[config.mk]
export PLATFORM = ihp-sg13g2
export DESIGN_NAME = aud_track_ctrl
export DESIGN_NICKNAME = d
export VERILOG_FILES = /design/src/rtl/aud_ctrl_pkg.sv /design/src/rtl/aud_track_table.sv /design/src/rtl/aud_track_ctrl.sv
export SDC_FILE = /design/constraint.sdc
export NUM_CORES = 1
export LEC_CHECK = 0
export BUFFER_PORTS_ARGS = -buffer_cell sg13g2_buf_2
export CELL_PAD_IN_SITES_DETAIL_PLACEMENT = 0
export CELL_PAD_IN_SITES_GLOBAL_PLACEMENT = 1
export CORE_MARGIN = 20
export CORE_UTILIZATION = 45
export CTS_BUF_LIST = sg13g2_buf_16
export DETAILED_ROUTE_END_ITERATION = 12
export MAX_ROUTING_LAYER = Metal4
export PLACE_DENSITY = 0.91
export SKIP_LAST_GASP = 1
export SLEW_MARGIN = 20
export SYNTH_ARGS = -nofsm -noshare
export SYNTH_HDL_FRONTEND = slang
export SYNTH_SLANG_ARGS = --single-unit
[constraint.sdc]
create_clock -name i_clk -period 2.4 [get_ports i_clk]
set_input_delay 0.36 -clock i_clk [delete_from_list [all_inputs] [get_ports i_clk]]
set_output_delay 0.36 -clock i_clk [all_outputs]
set_load 0.03 [all_outputs]
[src/rtl/aud_ctrl_pkg.sv]
// Shared types for the multi-track record/play controller.
package aud_ctrl_pkg;

  // Controller state encodings. These values are visible on o_state.
  localparam logic [2:0] StInit      = 3'd0;
  localparam logic [2:0] StIdle      = 3'd1;
  localparam logic [2:0] StRec       = 3'd2;
  localparam logic [2:0] StRecPause  = 3'd3;
  localparam logic [2:0] StPlay      = 3'd4;
  localparam logic [2:0] StPlayPause = 3'd5;

  // One command pulse group for either the recorder or the DSP.
  typedef struct packed {
    logic start;
    logic pause;
    logic stop;
  } cmd_t;

  // The single key that wins when several arrive in one cycle.
  typedef enum logic [1:0] {KeyNone, KeyStop, KeyRec, KeyPlay} key_e;

  // Resolves simultaneous keys: stop > rec > play.
  function automatic key_e resolve_key(input logic stop, input logic rec, input logic play);
    if (stop) return KeyStop;
    if (rec)  return KeyRec;
    if (play) return KeyPlay;
    return KeyNone;
  endfunction

endpackage

[src/rtl/aud_track_table.sv]
// Per-track end-address register file. A track is empty while its end equals its base.
module aud_track_table
  import aud_ctrl_pkg::*;
#(
  parameter int unsigned NUM_TRACKS = 4,
  parameter int unsigned ADDR_W     = 20,
  localparam int unsigned TRK_W     = $clog2(NUM_TRACKS)
) (
  input  logic              i_clk,
  input  logic              i_rst,
  input  logic              i_we,
  input  logic [TRK_W-1:0]  i_waddr,
  input  logic [ADDR_W-1:0] i_wdata,
  input  logic [TRK_W-1:0]  i_raddr,
  output logic [ADDR_W-1:0] o_rdata,
  input  logic [TRK_W-1:0]  i_chk_idx,
  output logic              o_chk_empty
);

  localparam int unsigned LOW_W = ADDR_W - TRK_W;

  logic [ADDR_W-1:0] end_q [NUM_TRACKS];

  // End addresses reset to each region's base so every track starts empty.
  always_ff @(posedge i_clk or posedge i_rst) begin
    if (i_rst) begin
      for (int i = 0; i < NUM_TRACKS; i++) begin
        end_q[i] <= {TRK_W'(i), {LOW_W{1'b0}}};
      end
    end else if (i_we) begin
      end_q[i_waddr] <= i_wdata;
    end
  end

  // Read port for the active track; a second lookup checks the track about to be played.
  always_comb begin
    o_rdata     = end_q[i_raddr];
    o_chk_empty = (end_q[i_chk_idx] == {i_chk_idx, {LOW_W{1'b0}}});
  end

endmodule

[src/rtl/aud_track_ctrl.sv]
// Record/play controller: key FSM, registered command pulses, SRAM arbitration.
module aud_track_ctrl
  import aud_ctrl_pkg::*;
#(
  parameter int unsigned NUM_TRACKS = 4,
  parameter int unsigned ADDR_W     = 20,
  localparam int unsigned TRK_W     = $clog2(NUM_TRACKS)
) (
  input  logic              i_clk,
  input  logic              i_rst,
  input  logic              i_i2c_fin,
  input  logic              i_key_rec,
  input  logic              i_key_play,
  input  logic              i_key_stop,
  input  logic [TRK_W-1:0]  i_track_sel,
  input  logic              i_loop,
  input  logic [ADDR_W-1:0] i_rec_addr,
  input  logic [ADDR_W-1:0] i_play_addr,
  input  logic              i_rec_fin,
  input  logic              i_play_fin,
  output logic              o_rec_start,
  output logic              o_rec_pause,
  output logic              o_rec_stop,
  output logic              o_dsp_start,
  output logic              o_dsp_pause,
  output logic              o_dsp_stop,
  output logic [ADDR_W-1:0] o_base_addr,
  output logic [ADDR_W-1:0] o_end_addr,
  output logic [ADDR_W-1:0] o_sram_addr,
  output logic              o_sram_we_n,
  output logic [TRK_W-1:0]  o_track,
  output logic [2:0]        o_state
);

  localparam int unsigned LOW_W = ADDR_W - TRK_W;

  logic [2:0]       state_q, state_d;
  logic [TRK_W-1:0] track_q, track_d;
  cmd_t             rec_cmd_q, rec_cmd_d;
  cmd_t             dsp_cmd_q, dsp_cmd_d;
  logic             restart_q, restart_d;
  logic             end_we;
  logic             sel_empty;
  logic [ADDR_W-1:0] last_word;
  key_e             key;

  aud_track_table #(
    .NUM_TRACKS (NUM_TRACKS),
    .ADDR_W     (ADDR_W)
  ) u_table (
    .i_clk       (i_clk),
    .i_rst       (i_rst),
    .i_we        (end_we),
    .i_waddr     (track_q),
    .i_wdata     (i_rec_addr),
    .i_raddr     (track_q),
    .o_rdata     (o_end_addr),
    .i_chk_idx   (i_track_sel),
    .o_chk_empty (sel_empty)
  );

  // Next-state, command pulses and end-address latch decisions.
  always_comb begin
    state_d   = state_q;
    track_d   = track_q;
    rec_cmd_d = '0;
    dsp_cmd_d = '0;
    restart_d = 1'b0;
    end_we    = 1'b0;
    key       = resolve_key(i_key_stop, i_key_rec, i_key_play);
    last_word = {track_q, {LOW_W{1'b1}}};
    case (state_q)
      StInit: if (i_i2c_fin) state_d = StIdle;
      StIdle: begin
        track_d = i_track_sel;
        if (key == KeyRec) begin
          state_d         = StRec;
          rec_cmd_d.start = 1'b1;
        end else if (key == KeyPlay && !sel_empty) begin
          state_d         = StPlay;
          dsp_cmd_d.start = 1'b1;
        end
      end
      StRec: begin
        // Any terminating condition outranks a pause request.
        if (key == KeyStop || i_rec_fin || i_rec_addr == last_word) begin
          state_d        = StIdle;
          rec_cmd_d.stop = 1'b1;
          end_we         = 1'b1;
        end else if (key == KeyRec) begin
          state_d         = StRecPause;
          rec_cmd_d.pause = 1'b1;
        end
      end
      StRecPause: begin
        if (key == KeyStop) begin
          state_d        = StIdle;
          rec_cmd_d.stop = 1'b1;
          end_we         = 1'b1;
        end else if (key == KeyRec) begin
          state_d         = StRec;
          rec_cmd_d.start = 1'b1;
        end
      end
      StPlay: begin
        if (key == KeyStop) begin
          state_d        = StIdle;
          dsp_cmd_d.stop = 1'b1;
        end else if (key == KeyPlay) begin
          state_d         = StPlayPause;
          dsp_cmd_d.pause = 1'b1;
        end else if (i_play_fin) begin
          dsp_cmd_d.stop = 1'b1;
          if (i_loop) restart_d = 1'b1;
          else        state_d   = StIdle;
        end else if (restart_q) begin
          // Second half of a loop restart: start again one cycle after the stop.
          dsp_cmd_d.start = 1'b1;
        end
      end
      StPlayPause: begin
        if (key == KeyStop) begin
          state_d        = StIdle;
          dsp_cmd_d.stop = 1'b1;
        end else if (key == KeyPlay) begin
          state_d         = StPlay;
          dsp_cmd_d.start = 1'b1;
        end
      end
      default: state_d = StInit;
    endcase
  end

  // State and registered command pulses.
  always_ff @(posedge i_clk or posedge i_rst) begin
    if (i_rst) begin
      state_q   <= StInit;
      track_q   <= '0;
      rec_cmd_q <= '0;
      dsp_cmd_q <= '0;
      restart_q <= 1'b0;
    end else begin
      state_q   <= state_d;
      track_q   <= track_d;
      rec_cmd_q <= rec_cmd_d;
      dsp_cmd_q <= dsp_cmd_d;
      restart_q <= restart_d;
    end
  end

  // Output mapping and SRAM arbitration.
  always_comb begin
    o_rec_start = rec_cmd_q.start;
    o_rec_pause = rec_cmd_q.pause;
    o_rec_stop  = rec_cmd_q.stop;
    o_dsp_start = dsp_cmd_q.start;
    o_dsp_pause = dsp_cmd_q.pause;
    o_dsp_stop  = dsp_cmd_q.stop;
    o_base_addr = {track_q, {LOW_W{1'b0}}};
    o_sram_addr = (state_q == StRec) ? i_rec_addr : i_play_addr;
    o_sram_we_n = (state_q != StRec);
    o_track     = track_q;
    o_state     = state_q;
  end

endmodule

==> results of run 1 <==
## how the worst min path moves through the flow
stage / slack [ns] / from / endpoint / cells after the start
finish: 0.31 / i_loop / restart_q$_DFF_PP0_ / 3
global route: 0.28 / i_loop / restart_q$_DFF_PP0_ / 3
CTS: 0.30 / i_loop / restart_q$_DFF_PP0_ / 3
detailed placement: 0.32 / u_table.end_q[48]$_DFFE_PP0P_ / u_table.end_q[48]$_DFFE_PP0P_ / 1
global placement: 0.32 / u_table.end_q[63]$_DFFE_PP0P_ / u_table.end_q[63]$_DFFE_PP0P_ / 1
floorplan: 0.31 / u_table.end_q[48]$_DFFE_PP0P_ / u_table.end_q[48]$_DFFE_PP0P_ / 1
## power by group through the flow
stage	registers, mW	clock network [mW]	logic [mW]
after CTS	3.22	1.50	2.01
after detailed placement	3.23	0	1.99
after global routing	3.27	1.55	2.11
after global placement	3.22	0	1.96
after floorplan	3.12	0	1.47
final	3.23	1.49	1.98
## logic make-up (layout without fill, tap and decap cells)
logic type	after synthesis	count (layout)
compound gates	18	18
other cells	1	18
simple gates	77	77
mux	122	122
xor+xnor	2	2
buf+inv	50	176
flops	92	92
## layout by cell type, fill, tap and decap left out, types with 2 or more instances in the layout
cell type	count
inv_1	15
a21oi_1	4
xor2_1	2
and2_1	2
buf_1	37
or3_1	2
buf_2	106
nor3_1	8
mux2_1	102
nor2_1	10
buf_16	17
nand4_1	6
nand2_1	7
nor4_1	16
tielo	18
and3_1	2
or2_1	2
and4_1	3
a22oi_1	5
or4_1	4
a221oi_1	2
dfrbpq_1	92
o21ai_1	7
nand2b_1	7
nand3b_1	4
nor2b_1	3
mux4_1	20
## layout make-up
| cell class | instances | area share |
|---|---|---|
| Clock buffer | 17 | 0.07452 |
| Clock inverter | 4 | 0.002104 |
| Inverter | 11 | 0.005786 |
| Multi-Input combinational cell | 219 | 0.3491 |
| Sequential cell | 92 | 0.4356 |
| Tie cell | 18 | 0.01262 |
| Timing Repair Buffer | 144 | 0.1203 |
## critical path, delay by kind of cell, from the launching register on
kind	cells	cell delay (ns)
mux	1	0.33
flops	1	0.31
buf+inv	3	0.73
## layer usage
layer   up-vias  wire length (µm)  track usage
Metal1     1689                 -            -
Metal2     1560              9833       0.2021
Metal3       69              8616       0.1340
Metal4        0               363            0
Metal5        -                 0            -
## state kept, by name (all words and copies together), names as in the netlist
signal         flops
restart_q          1
o_dsp_stop         1
o_rec_start        1
o_state            3
o_track            2
o_dsp_pause        1
o_dsp_start        1
o_rec_pause        1
u_table.end_q     80
o_rec_stop         1
==> flow_metrics.tcl, run 1 <==
set metrics [dict create \
    antenna_found_initial 0 \
    rsz0062_at_grt "no" \
    yosys-top-cells-count "102 x mux2_1, 92 x dfrbpq_1, 28 x buf_1" \
    vias 3318 \
    die_h_um 177.8 \
    place_area_um2 9555 \
    final.setup.tns_ns 0 \
    drt_iter0_markers 223 \
    diodes 0 \
    crit_type "register to output port" \
    p_leak_nw 573.1 \
    arrival_ns 1.60 \
    clock_skew_ns 0.01067 \
    max_freq_ghz 0.5106 \
    slowest_delay_ns 0.33 \
    ys_seq_area_frac 0.5275 \
    slowest_stage "buf_1" \
    start_kind "register" \
    final_nets 554 \
    r2r_slack_ns 0.57 \
    cts_made_buffers 17 \
    cts_tree "built" \
    final_util 0.5697 \
    cts_root_buffer "buf_16" \
    yosys.area.top_type "dfrbpq_1" \
    initial_utilization 0.4704 \
    drv_fanout 1 \
    wl_per_cell_um 37.25 \
    regArea_um2 4507 \
    grt_start_max_net_pins 17 \
    placementRows 35 \
    design_area_um2 10350 \
    gp_congestion 0.7143 \
    hold_class "input pin to register" \
    grt_pass1_vias 3626 \
    multiInputGateArea_um2 3612 \
    areaGrowthSynthToFinish_pct 21.11 \
    n_fill_cell 888 \
    yosys.area_share.simple 0.09217 \
    ff2ff_path_depth 8 \
    slew_headroom 0.8696 \
    path_max_fanout 8 \
    r2r-end "u_table.end_q[54]$_DFFE_PP0P_" \
    placed_cells 484 \
    tightest_slew_ns 0.3269 \
    drt_pass1_iterations 4 \
    ys_ff_latch 92 \
    avgSynthCellArea_um2 23.60 \
    synth_xor_area_frac 0.003398 \
    swShare 0.2612 \
    synth.most_common_cell "mux2_1" \
    nWellTaps 0 \
    drv_slew 0 \
    switching_power_mw 1.749 \
    h-tree-depth 4 \
    path_cells "buf_1 -> buf_1 -> mux4_1 -> buf_2" \
    die_area_um2 31610 \
    yosysUniqueCellTypes 28 \
    synth_mux_area_frac 0.3058 \
    drive_gt1_frac 0.2475 \
    cap_violations 0 \
    io_buffers 104 \
    synthTopCellsByArea "dfrbpq_1 53%, mux2_1 22%, mux4_1 8.9%" \
    ios 123 \
    synth_top_area_frac 0.5275 \
    rr_startpoint "o_track[1]$_DFFE_PP0P_" \
    clk_pin_slew_ns 0.03 \
    seqPwrFrac 0.482 \
    cp-endpoint "o_end_addr[10]" \
    holdBufCountCts 0 \
    grtUsageTotal 0.1140 \
    syn_inst 362 \
    ys.flop_type "dfrbpq_1" \
    cp_common_cell "buf_1" \
    setup_violations 0 \
    final_hold_viol_count 0 \
    power.density_nw_per_um2 646.9 \
    fp.coreArea_um2 18160 \
    finalWorstSetupSlack_ns 0.4414 \
    end_kind "output port" \
    ir_drop_v 0.006068 \
    outcome "finished with violations" \
    clock_sinks 92 \
    finalWorstPathRequiredPeriod_ns 1.959 \
    synth_comb_area_leader "multiplexers" \
    violations "max-fanout violations" \
    die_width_um 177.8 \
    ant_nets 0 \
    crit_start "o_track[0]$_DFFE_PP0P_" \
    dp_slack_ns 0.2682 \
    clkLatencyLatePin_ns 0.22 \
    instances_no_fill 505 \
    syn_area_um2 8544 \
    p_comb_frac 0.296 \
    pwr-share-clk 0.222 \
    postCtsResizedCells 0 \
    intPower_mw 4.944 \
    finalPower_mw 6.694 \
    required_ns 2.04 \
    drc 0 \
    via_per_inst 6.570 \
    dp_hpwl_um 14750 \
    clockBufferDepth 2 \
    wirelength_um 18810 \
    grt_overflow 0 \
    hold-worst-slack_ns 0.3079 \
    synth_compound_area_frac 0.02143 \
    grt_pass1_wl_um 28150 \
    ys_warn_count 1 \
    timing.final.crit_share 0.8161 \
    cts_setup_buffers 0 \
]
No activity file was read; power rests on OpenSTA's default activity.
==> run 2, diff against run 1 <==
- ABC_AREA: not set -> 1
- CORE_UTILIZATION: 45 -> 39
- PLACE_DENSITY: 0.91 -> 0.87
- clock period: 2.4 -> 1.8 ns (I/O delays scaled with it)
==> run 2 against run 1 <==
Critical endpoint is now o_end_addr[3]. Non-clock buffer count rose by 26. Highest routed layer unchanged. The flow still finishes with violations (max-fanout violations). Count of clock-buffer cells in the layout did not move. Clock skew fell by 0.0052 ns. Synthesized area rose by 9.7%.
==> flow_metrics.tcl, run 2 <==
set metrics [dict create \
    regArea_um2 4507 \
    violations "max-fanout violations" \
    cts_root_buffer "buf_16" \
    ios 123 \
    dr_wl_metal3_um 9987 \
    clock_sinks 92 \
    regMostFlops "u_table.end_q" \
    synthTopCellsByArea "dfrbpq_1 48%, nand2_2 10%, o21ai_1 8.3%" \
    grt_overflow 0 \
    h-tree-depth 4 \
    io_buffers 104 \
    yosys.area.top_type "dfrbpq_1" \
    hold_path.startpoint "i_loop" \
    holdBufCountCts 0 \
    ys.flop_type "dfrbpq_1" \
    die_width_um 195.0 \
    placementRows 40 \
    cp_num_buf_inv 3 \
    yosys-top-cells-count "92 x dfrbpq_1, 89 x nand2_2, 86 x o21ai_1" \
    r2r-end "u_table.end_q[19]$_DFFE_PP1P_" \
    syn_inst 599 \
    postCtsResizedCells 0 \
    slowest_stage "buf_1" \
    wirelength_um 21170 \
    areaGrowthSynthToFinish_pct 17.50 \
    timing.final.crit_share 0.9276 \
    r2r_slack_ns 0.32 \
    syn_area_um2 9371 \
    cap_violations 0 \
    drv_slew 0 \
    final.setup.tns_ns 0 \
    ant_nets 0 \
    fp.coreArea_um2 23370 \
    clock_skew_ns 0.005429 \
    wl_metal2_um 10590 \
    end_kind "output port" \
    path_max_fanout 8 \
    wl_metal4_um 591 \
    setup_violations 0 \
    rsz0062_at_grt "no" \
    n_fill_cell 1396 \
    cts_tree "built" \
    clk_pin_slew_ns 0.02 \
    finalWorstPathRequiredPeriod_ns 1.670 \
    ir_drop_v 0.02077 \
    power.density_nw_per_um2 827.8 \
    clkLatencyLatePin_ns 0.21 \
    max_freq_ghz 0.5989 \
    start_kind "register" \
    hold_class "input pin to register" \
    cp_top_family "buffers and inverters" \
    dp_hpwl_um 17010 \
    cts_made_buffers 17 \
    instances_no_fill 755 \
    clockBufferDepth 2 \
    crit_type "register to output port" \
    wl_per_cell_um 28.04 \
    slew_headroom 0.9005 \
    drc 0 \
    slowest_delay_ns 0.27 \
    ff2ff_path_depth 11 \
    path_cells "buf_1 -> nor2b_2 -> buf_1 -> a22oi_1 -> nand2_1 -> buf_2" \
    tightest_slew_ns 0.2495 \
    die_area_um2 38030 \
    synth_top_area_frac 0.4810 \
    grt_pass1_wl_um 31980 \
    final_hold_viol_count 0 \
    required_ns 1.53 \
    antenna_found_initial 0 \
    drv_fanout 1 \
    gp_congestion 0.7057 \
    grt_pass1_vias 4638 \
    drt_iter0_markers 252 \
    final_cell_mix "112 x buf_2, 92 x dfrbpq_1, 89 x nand2_2, 86 x o21ai_1, 75 x nor2_1" \
    drt_pass1_iterations 4 \
    avgSynthCellArea_um2 15.65 \
    cts_setup_buffers 0 \
    multiInputGateArea_um2 3796 \
    largest_reg_flops 80 \
    ys_warn_count 1 \
    grt_start_max_net_pins 17 \
    ys_seq_area_frac 0.4810 \
    outcome "finished with violations" \
    grtUsageTotal 0.1020 \
    drive_gt1_frac 0.3245 \
    die_h_um 195.0 \
    yosysUniqueCellTypes 28 \
    synth.most_common_cell "dfrbpq_1" \
    final_nets 804 \
    rr_startpoint "o_track[0]$_DFFE_PP0P_" \
    final_common_cell "buf_2" \
    initial_utilization 0.4010 \
    placed_cells 730 \
    ys_ff_latch 92 \
    p_leak_nw 842.2 \
    vias 4542 \
    arrival_ns 1.40 \
    diodes 0 \
    nWellTaps 0 \
    cp_common_cell "buf_1" \
    min_to "restart_q$_DFF_PP0_" \
    hold_depth 3 \
    via_per_inst 6.016 \
]
run 2: cell types whose count changed after synthesis, moves of 34 or more:
| cell | change |
|---|---|
| nor2_1 | +65 |
| a22oi_1 | +34 |
| mux2_1 | -102 |
| nand2_1 | +47 |
| o21ai_1 | +79 |
| nand2_2 | +89 |
run 2: cell type report:
cell class | instances | area share
tie | 18 | 0.01186
clock buffer | 17 | 0.07003
clock inverter | 4 | 0.001977
sequential | 92 | 0.4093
inverter | 40 | 0.02669
multi-input combinational | 414 | 0.3447
timing repair buffer | 170 | 0.1354
run 2: how the worst max path moves through the flow:
| stage | depth (start not counted) | endpoint | from |
|---|---|---|---|
| 2_1_floorplan | 7 | o_end_addr[12] | o_track[0]$_DFFE_PP0P_ |
| 3_3_place_gp | 13 | u_table.end_q[16]$_DFFE_PP0P_ | i_rec_addr[6] |
| 3_5_place_dp | 13 | u_table.end_q[19]$_DFFE_PP1P_ | i_rec_addr[6] |
| 4_1_cts | 8 | o_sram_addr[6] | o_state[0]$_DFFE_PP0P_ |
| 5_1_grt | 6 | o_end_addr[2] | o_track[1]$_DFFE_PP0P_ |
| 6_report | 6 | o_end_addr[3] | o_track[1]$_DFFE_PP0P_ |
run 2: where the power goes:
| part | switching, mW | internal [mW] |
|---|---|---|
| Combinational | 1.71 | 1.02 |
| Clock | 0.613 | 1.37 |
| Sequential | 0.507 | 3.89 |
| Total | 2.83 | 6.28 |
run 2: per-layer routing:
layer | part of all wire | track usage
Metal5 | 0 | -
Metal4 | 0.028 | 0.001044
Metal2 | 0.50 | 0.1764
Metal3 | 0.47 | 0.1226
run 2: stage by stage:
stage	hold slack, ns	worst slack [ns]	instance area, µm²	power [mW]	utilization
finish	0.2346	0.1303	11010	9.115	0.4712
global route	0.2228	0.007200	11010	9.554	0.4712
floorplan	0.2765	0.4569	9497	6.282	-
global placement	0.2898	0.2232	10160	7.070	0.4346
CTS	0.2188	0.04272	10950	9.136	0.4686
detailed placement	0.2928	0.1483	10160	7.138	0.4346
run 2: cell families (layout without fill, tap and decap cells):
logic type             count (synthesis)  in the layout  synth area share
AO/OA/AOI/OAI                        150            150            0.1530
flip-flops                            92             92            0.4810
other                                  1             18         0.0007746
XOR/XNOR                               1              1          0.001549
AND/OR/NAND/NOR                      263            263            0.2504
buffers and inverters                 92            231            0.1133
run 2: worst min-delay path, cell delays in order:
cell and delay, ns:
buf_2 0.06, inv_1 0.04, nor4_1 0.05
==> run 3, diff against run 2 <==
- CORE_UTILIZATION: 39 -> 43
- PLACE_DENSITY: 0.87 -> 0.9
- clock period: 1.8 -> 1.7 ns (I/O delays scaled with it)
==> run 3 against run 2 <==
Count of clock-buffer cells in the layout is the same. Clock skew grew 0.00063 ns. Highest routed layer unchanged. Sequential cell count is the same. Combinational power grew 7%. Die area shrank 7.4%. The flow still finishes with violations (max-fanout violations). Worst setup slack lost 0.044 ns. Cell count shrank 0.66%. Sequential share of layout area is essentially flat. First-iteration DRC count grew 23%. Power grew 6.5%. Largest power group unchanged.
==> flow_metrics.tcl, run 3 (same netlist as run 2, synthesis figures left out) <==
set metrics [dict create \
    clkLatencyLatePin_ns 0.21 \
    cap_violations 0 \
    finalWorstPathRequiredPeriod_ns 1.614 \
    wl_per_cell_um 28.49 \
    placementRows 38 \
    final_common_cell "buf_2" \
    fp.coreArea_um2 21170 \
    final_cell_mix "112 x buf_2, 92 x dfrbpq_1, 89 x nand2_2, 86 x o21ai_1, 75 x nor2_1" \
    ant_nets 0 \
    clockBufferDepth 2 \
    design_area_um2 11010 \
    drv_slew 0 \
    violations "max-fanout violations" \
    die_h_um 187.6 \
    final.setup.tns_ns 0 \
    rsz0062_at_grt "no" \
    drv_fanout 1 \
    timing.final.crit_share 0.9494 \
    clock_sinks 92 \
    drive_gt1_frac 0.3347 \
    required_ns 1.44 \
    grt_pass1_wl_um 32650 \
    areaGrowthSynthToFinish_pct 17.48 \
    end_kind "output port" \
    cts_tree "built" \
    slew_headroom 0.8983 \
    postCtsResizedCells 0 \
    n_fill_cell 1192 \
    initial_utilization 0.4427 \
    ir_drop_v 0.02045 \
    ios 123 \
    crit_type "register to output port" \
    drt_iter0_markers 309 \
    holdBufCountCts 0 \
    cts_setup_buffers 0 \
    vias 4611 \
    nWellTaps 0 \
    die_width_um 187.6 \
    via_per_inst 6.148 \
    cts_root_buffer "buf_16" \
    h-tree-depth 4 \
    max_freq_ghz 0.6196 \
    start_kind "register" \
    drt_pass1_iterations 5 \
    arrival_ns 1.36 \
    outcome "finished with violations" \
    hold_depth 2 \
    regMostFlops "u_table.end_q" \
    gp_congestion 0.6956 \
    tightest_slew_ns 0.2551 \
    setup_violations 0 \
    diodes 0 \
    grt_pass1_vias 4742 \
    clock_skew_ns 0.006056 \
    place_area_um2 10220 \
    grt_start_max_net_pins 17 \
    dp_hpwl_um 17000 \
    power.density_nw_per_um2 881.4 \
    grt_overflow 0 \
    drc 0 \
    path_max_fanout 8 \
    final_hold_viol_count 0 \
    hold_class "input pin to register" \
    io_buffers 104 \
    grtUsageTotal 0.1129 \
    ff2ff_path_depth 11 \
    wirelength_um 21370 \
    clk_pin_slew_ns 0.03 \
    antenna_found_initial 0 \
    largest_reg_flops 80 \
    die_area_um2 35200 \
    p_leak_nw 708.1 \
    cts_made_buffers 17 \
    final_nets 799 \
]
## run 3: changes by cell type in the layout (fill, tap and decap cells not counted)
| cell | change |
|---|---|
| buf_4 | +7 |
| buf_1 | -11 |
| buf_8 | -1 |
## run 3: power breakdown
group	internal, mW	switching (mW)
combinational	1.08	1.84
clock	1.45	0.663
sequential	4.12	0.552
## run 3: layer usage
metal	GRT usage	up-vias	wire length, µm
Metal1	-	2316	-
Metal2	0.2013	2172	11010
Metal3	0.1316	123	9652
Metal4	0	0	701
Metal5	-	-	0
## run 3: cell type report
cell class              instances  area [µm²]  area share
clock inverters                 4       21.77    0.001978
multi-input cells             414        3796      0.3448
inverters                      40       293.9     0.02670
clock buffers                  17       771.1     0.07004
tie cells                      18       130.6     0.01187
repair buffers                165        1490      0.1353
flip-flops and latches         92        4507      0.4094
## run 3: final timing paths
check	start	slack (ns)	to
min in group asynchronous	i_rst	0.35	u_table.end_q[16]$_DFFE_PP0P_
setup / recovery	o_track[1]$_DFFE_PP0P_	0.09	o_end_addr[19]
hold / removal	i_rec_addr[19]	0.21	u_table.end_q[19]$_DFFE_PP1P_
max in group asynchronous	i_rst	0.84	u_table.end_q[65]$_DFFE_PP0P_
hold reg to reg	u_table.end_q[66]$_DFFE_PP0P_	0.30	u_table.end_q[66]$_DFFE_PP0P_
setup reg to reg	o_track[0]$_DFFE_PP0P_	0.24	u_table.end_q[31]$_DFFE_PP0P_
## run 3: worst max-delay path: stages (launching register included)
cell      delay, ns
dfrbpq_1       0.24
nor2b_2        0.28
buf_2          0.21
a22oi_1        0.09
o21ai_1        0.06
a21o_1         0.12
buf_2          0.13
## run 3: per-stage QoR
step                      power (mW)  setup slack, ns  hold WS (ns)  std cells    util
after floorplan                6.651           0.3719        0.2765        616       -
after global placement         7.496           0.1777        0.2901        729  0.4827
after detailed placement       7.591           0.1282        0.2935        729  0.4827
after CTS                      9.728          0.08567        0.1923        750  0.5201
after global routing           10.15          0.01135        0.1966        750  0.5201
final                          9.704          0.08595        0.2070        750  0.5201
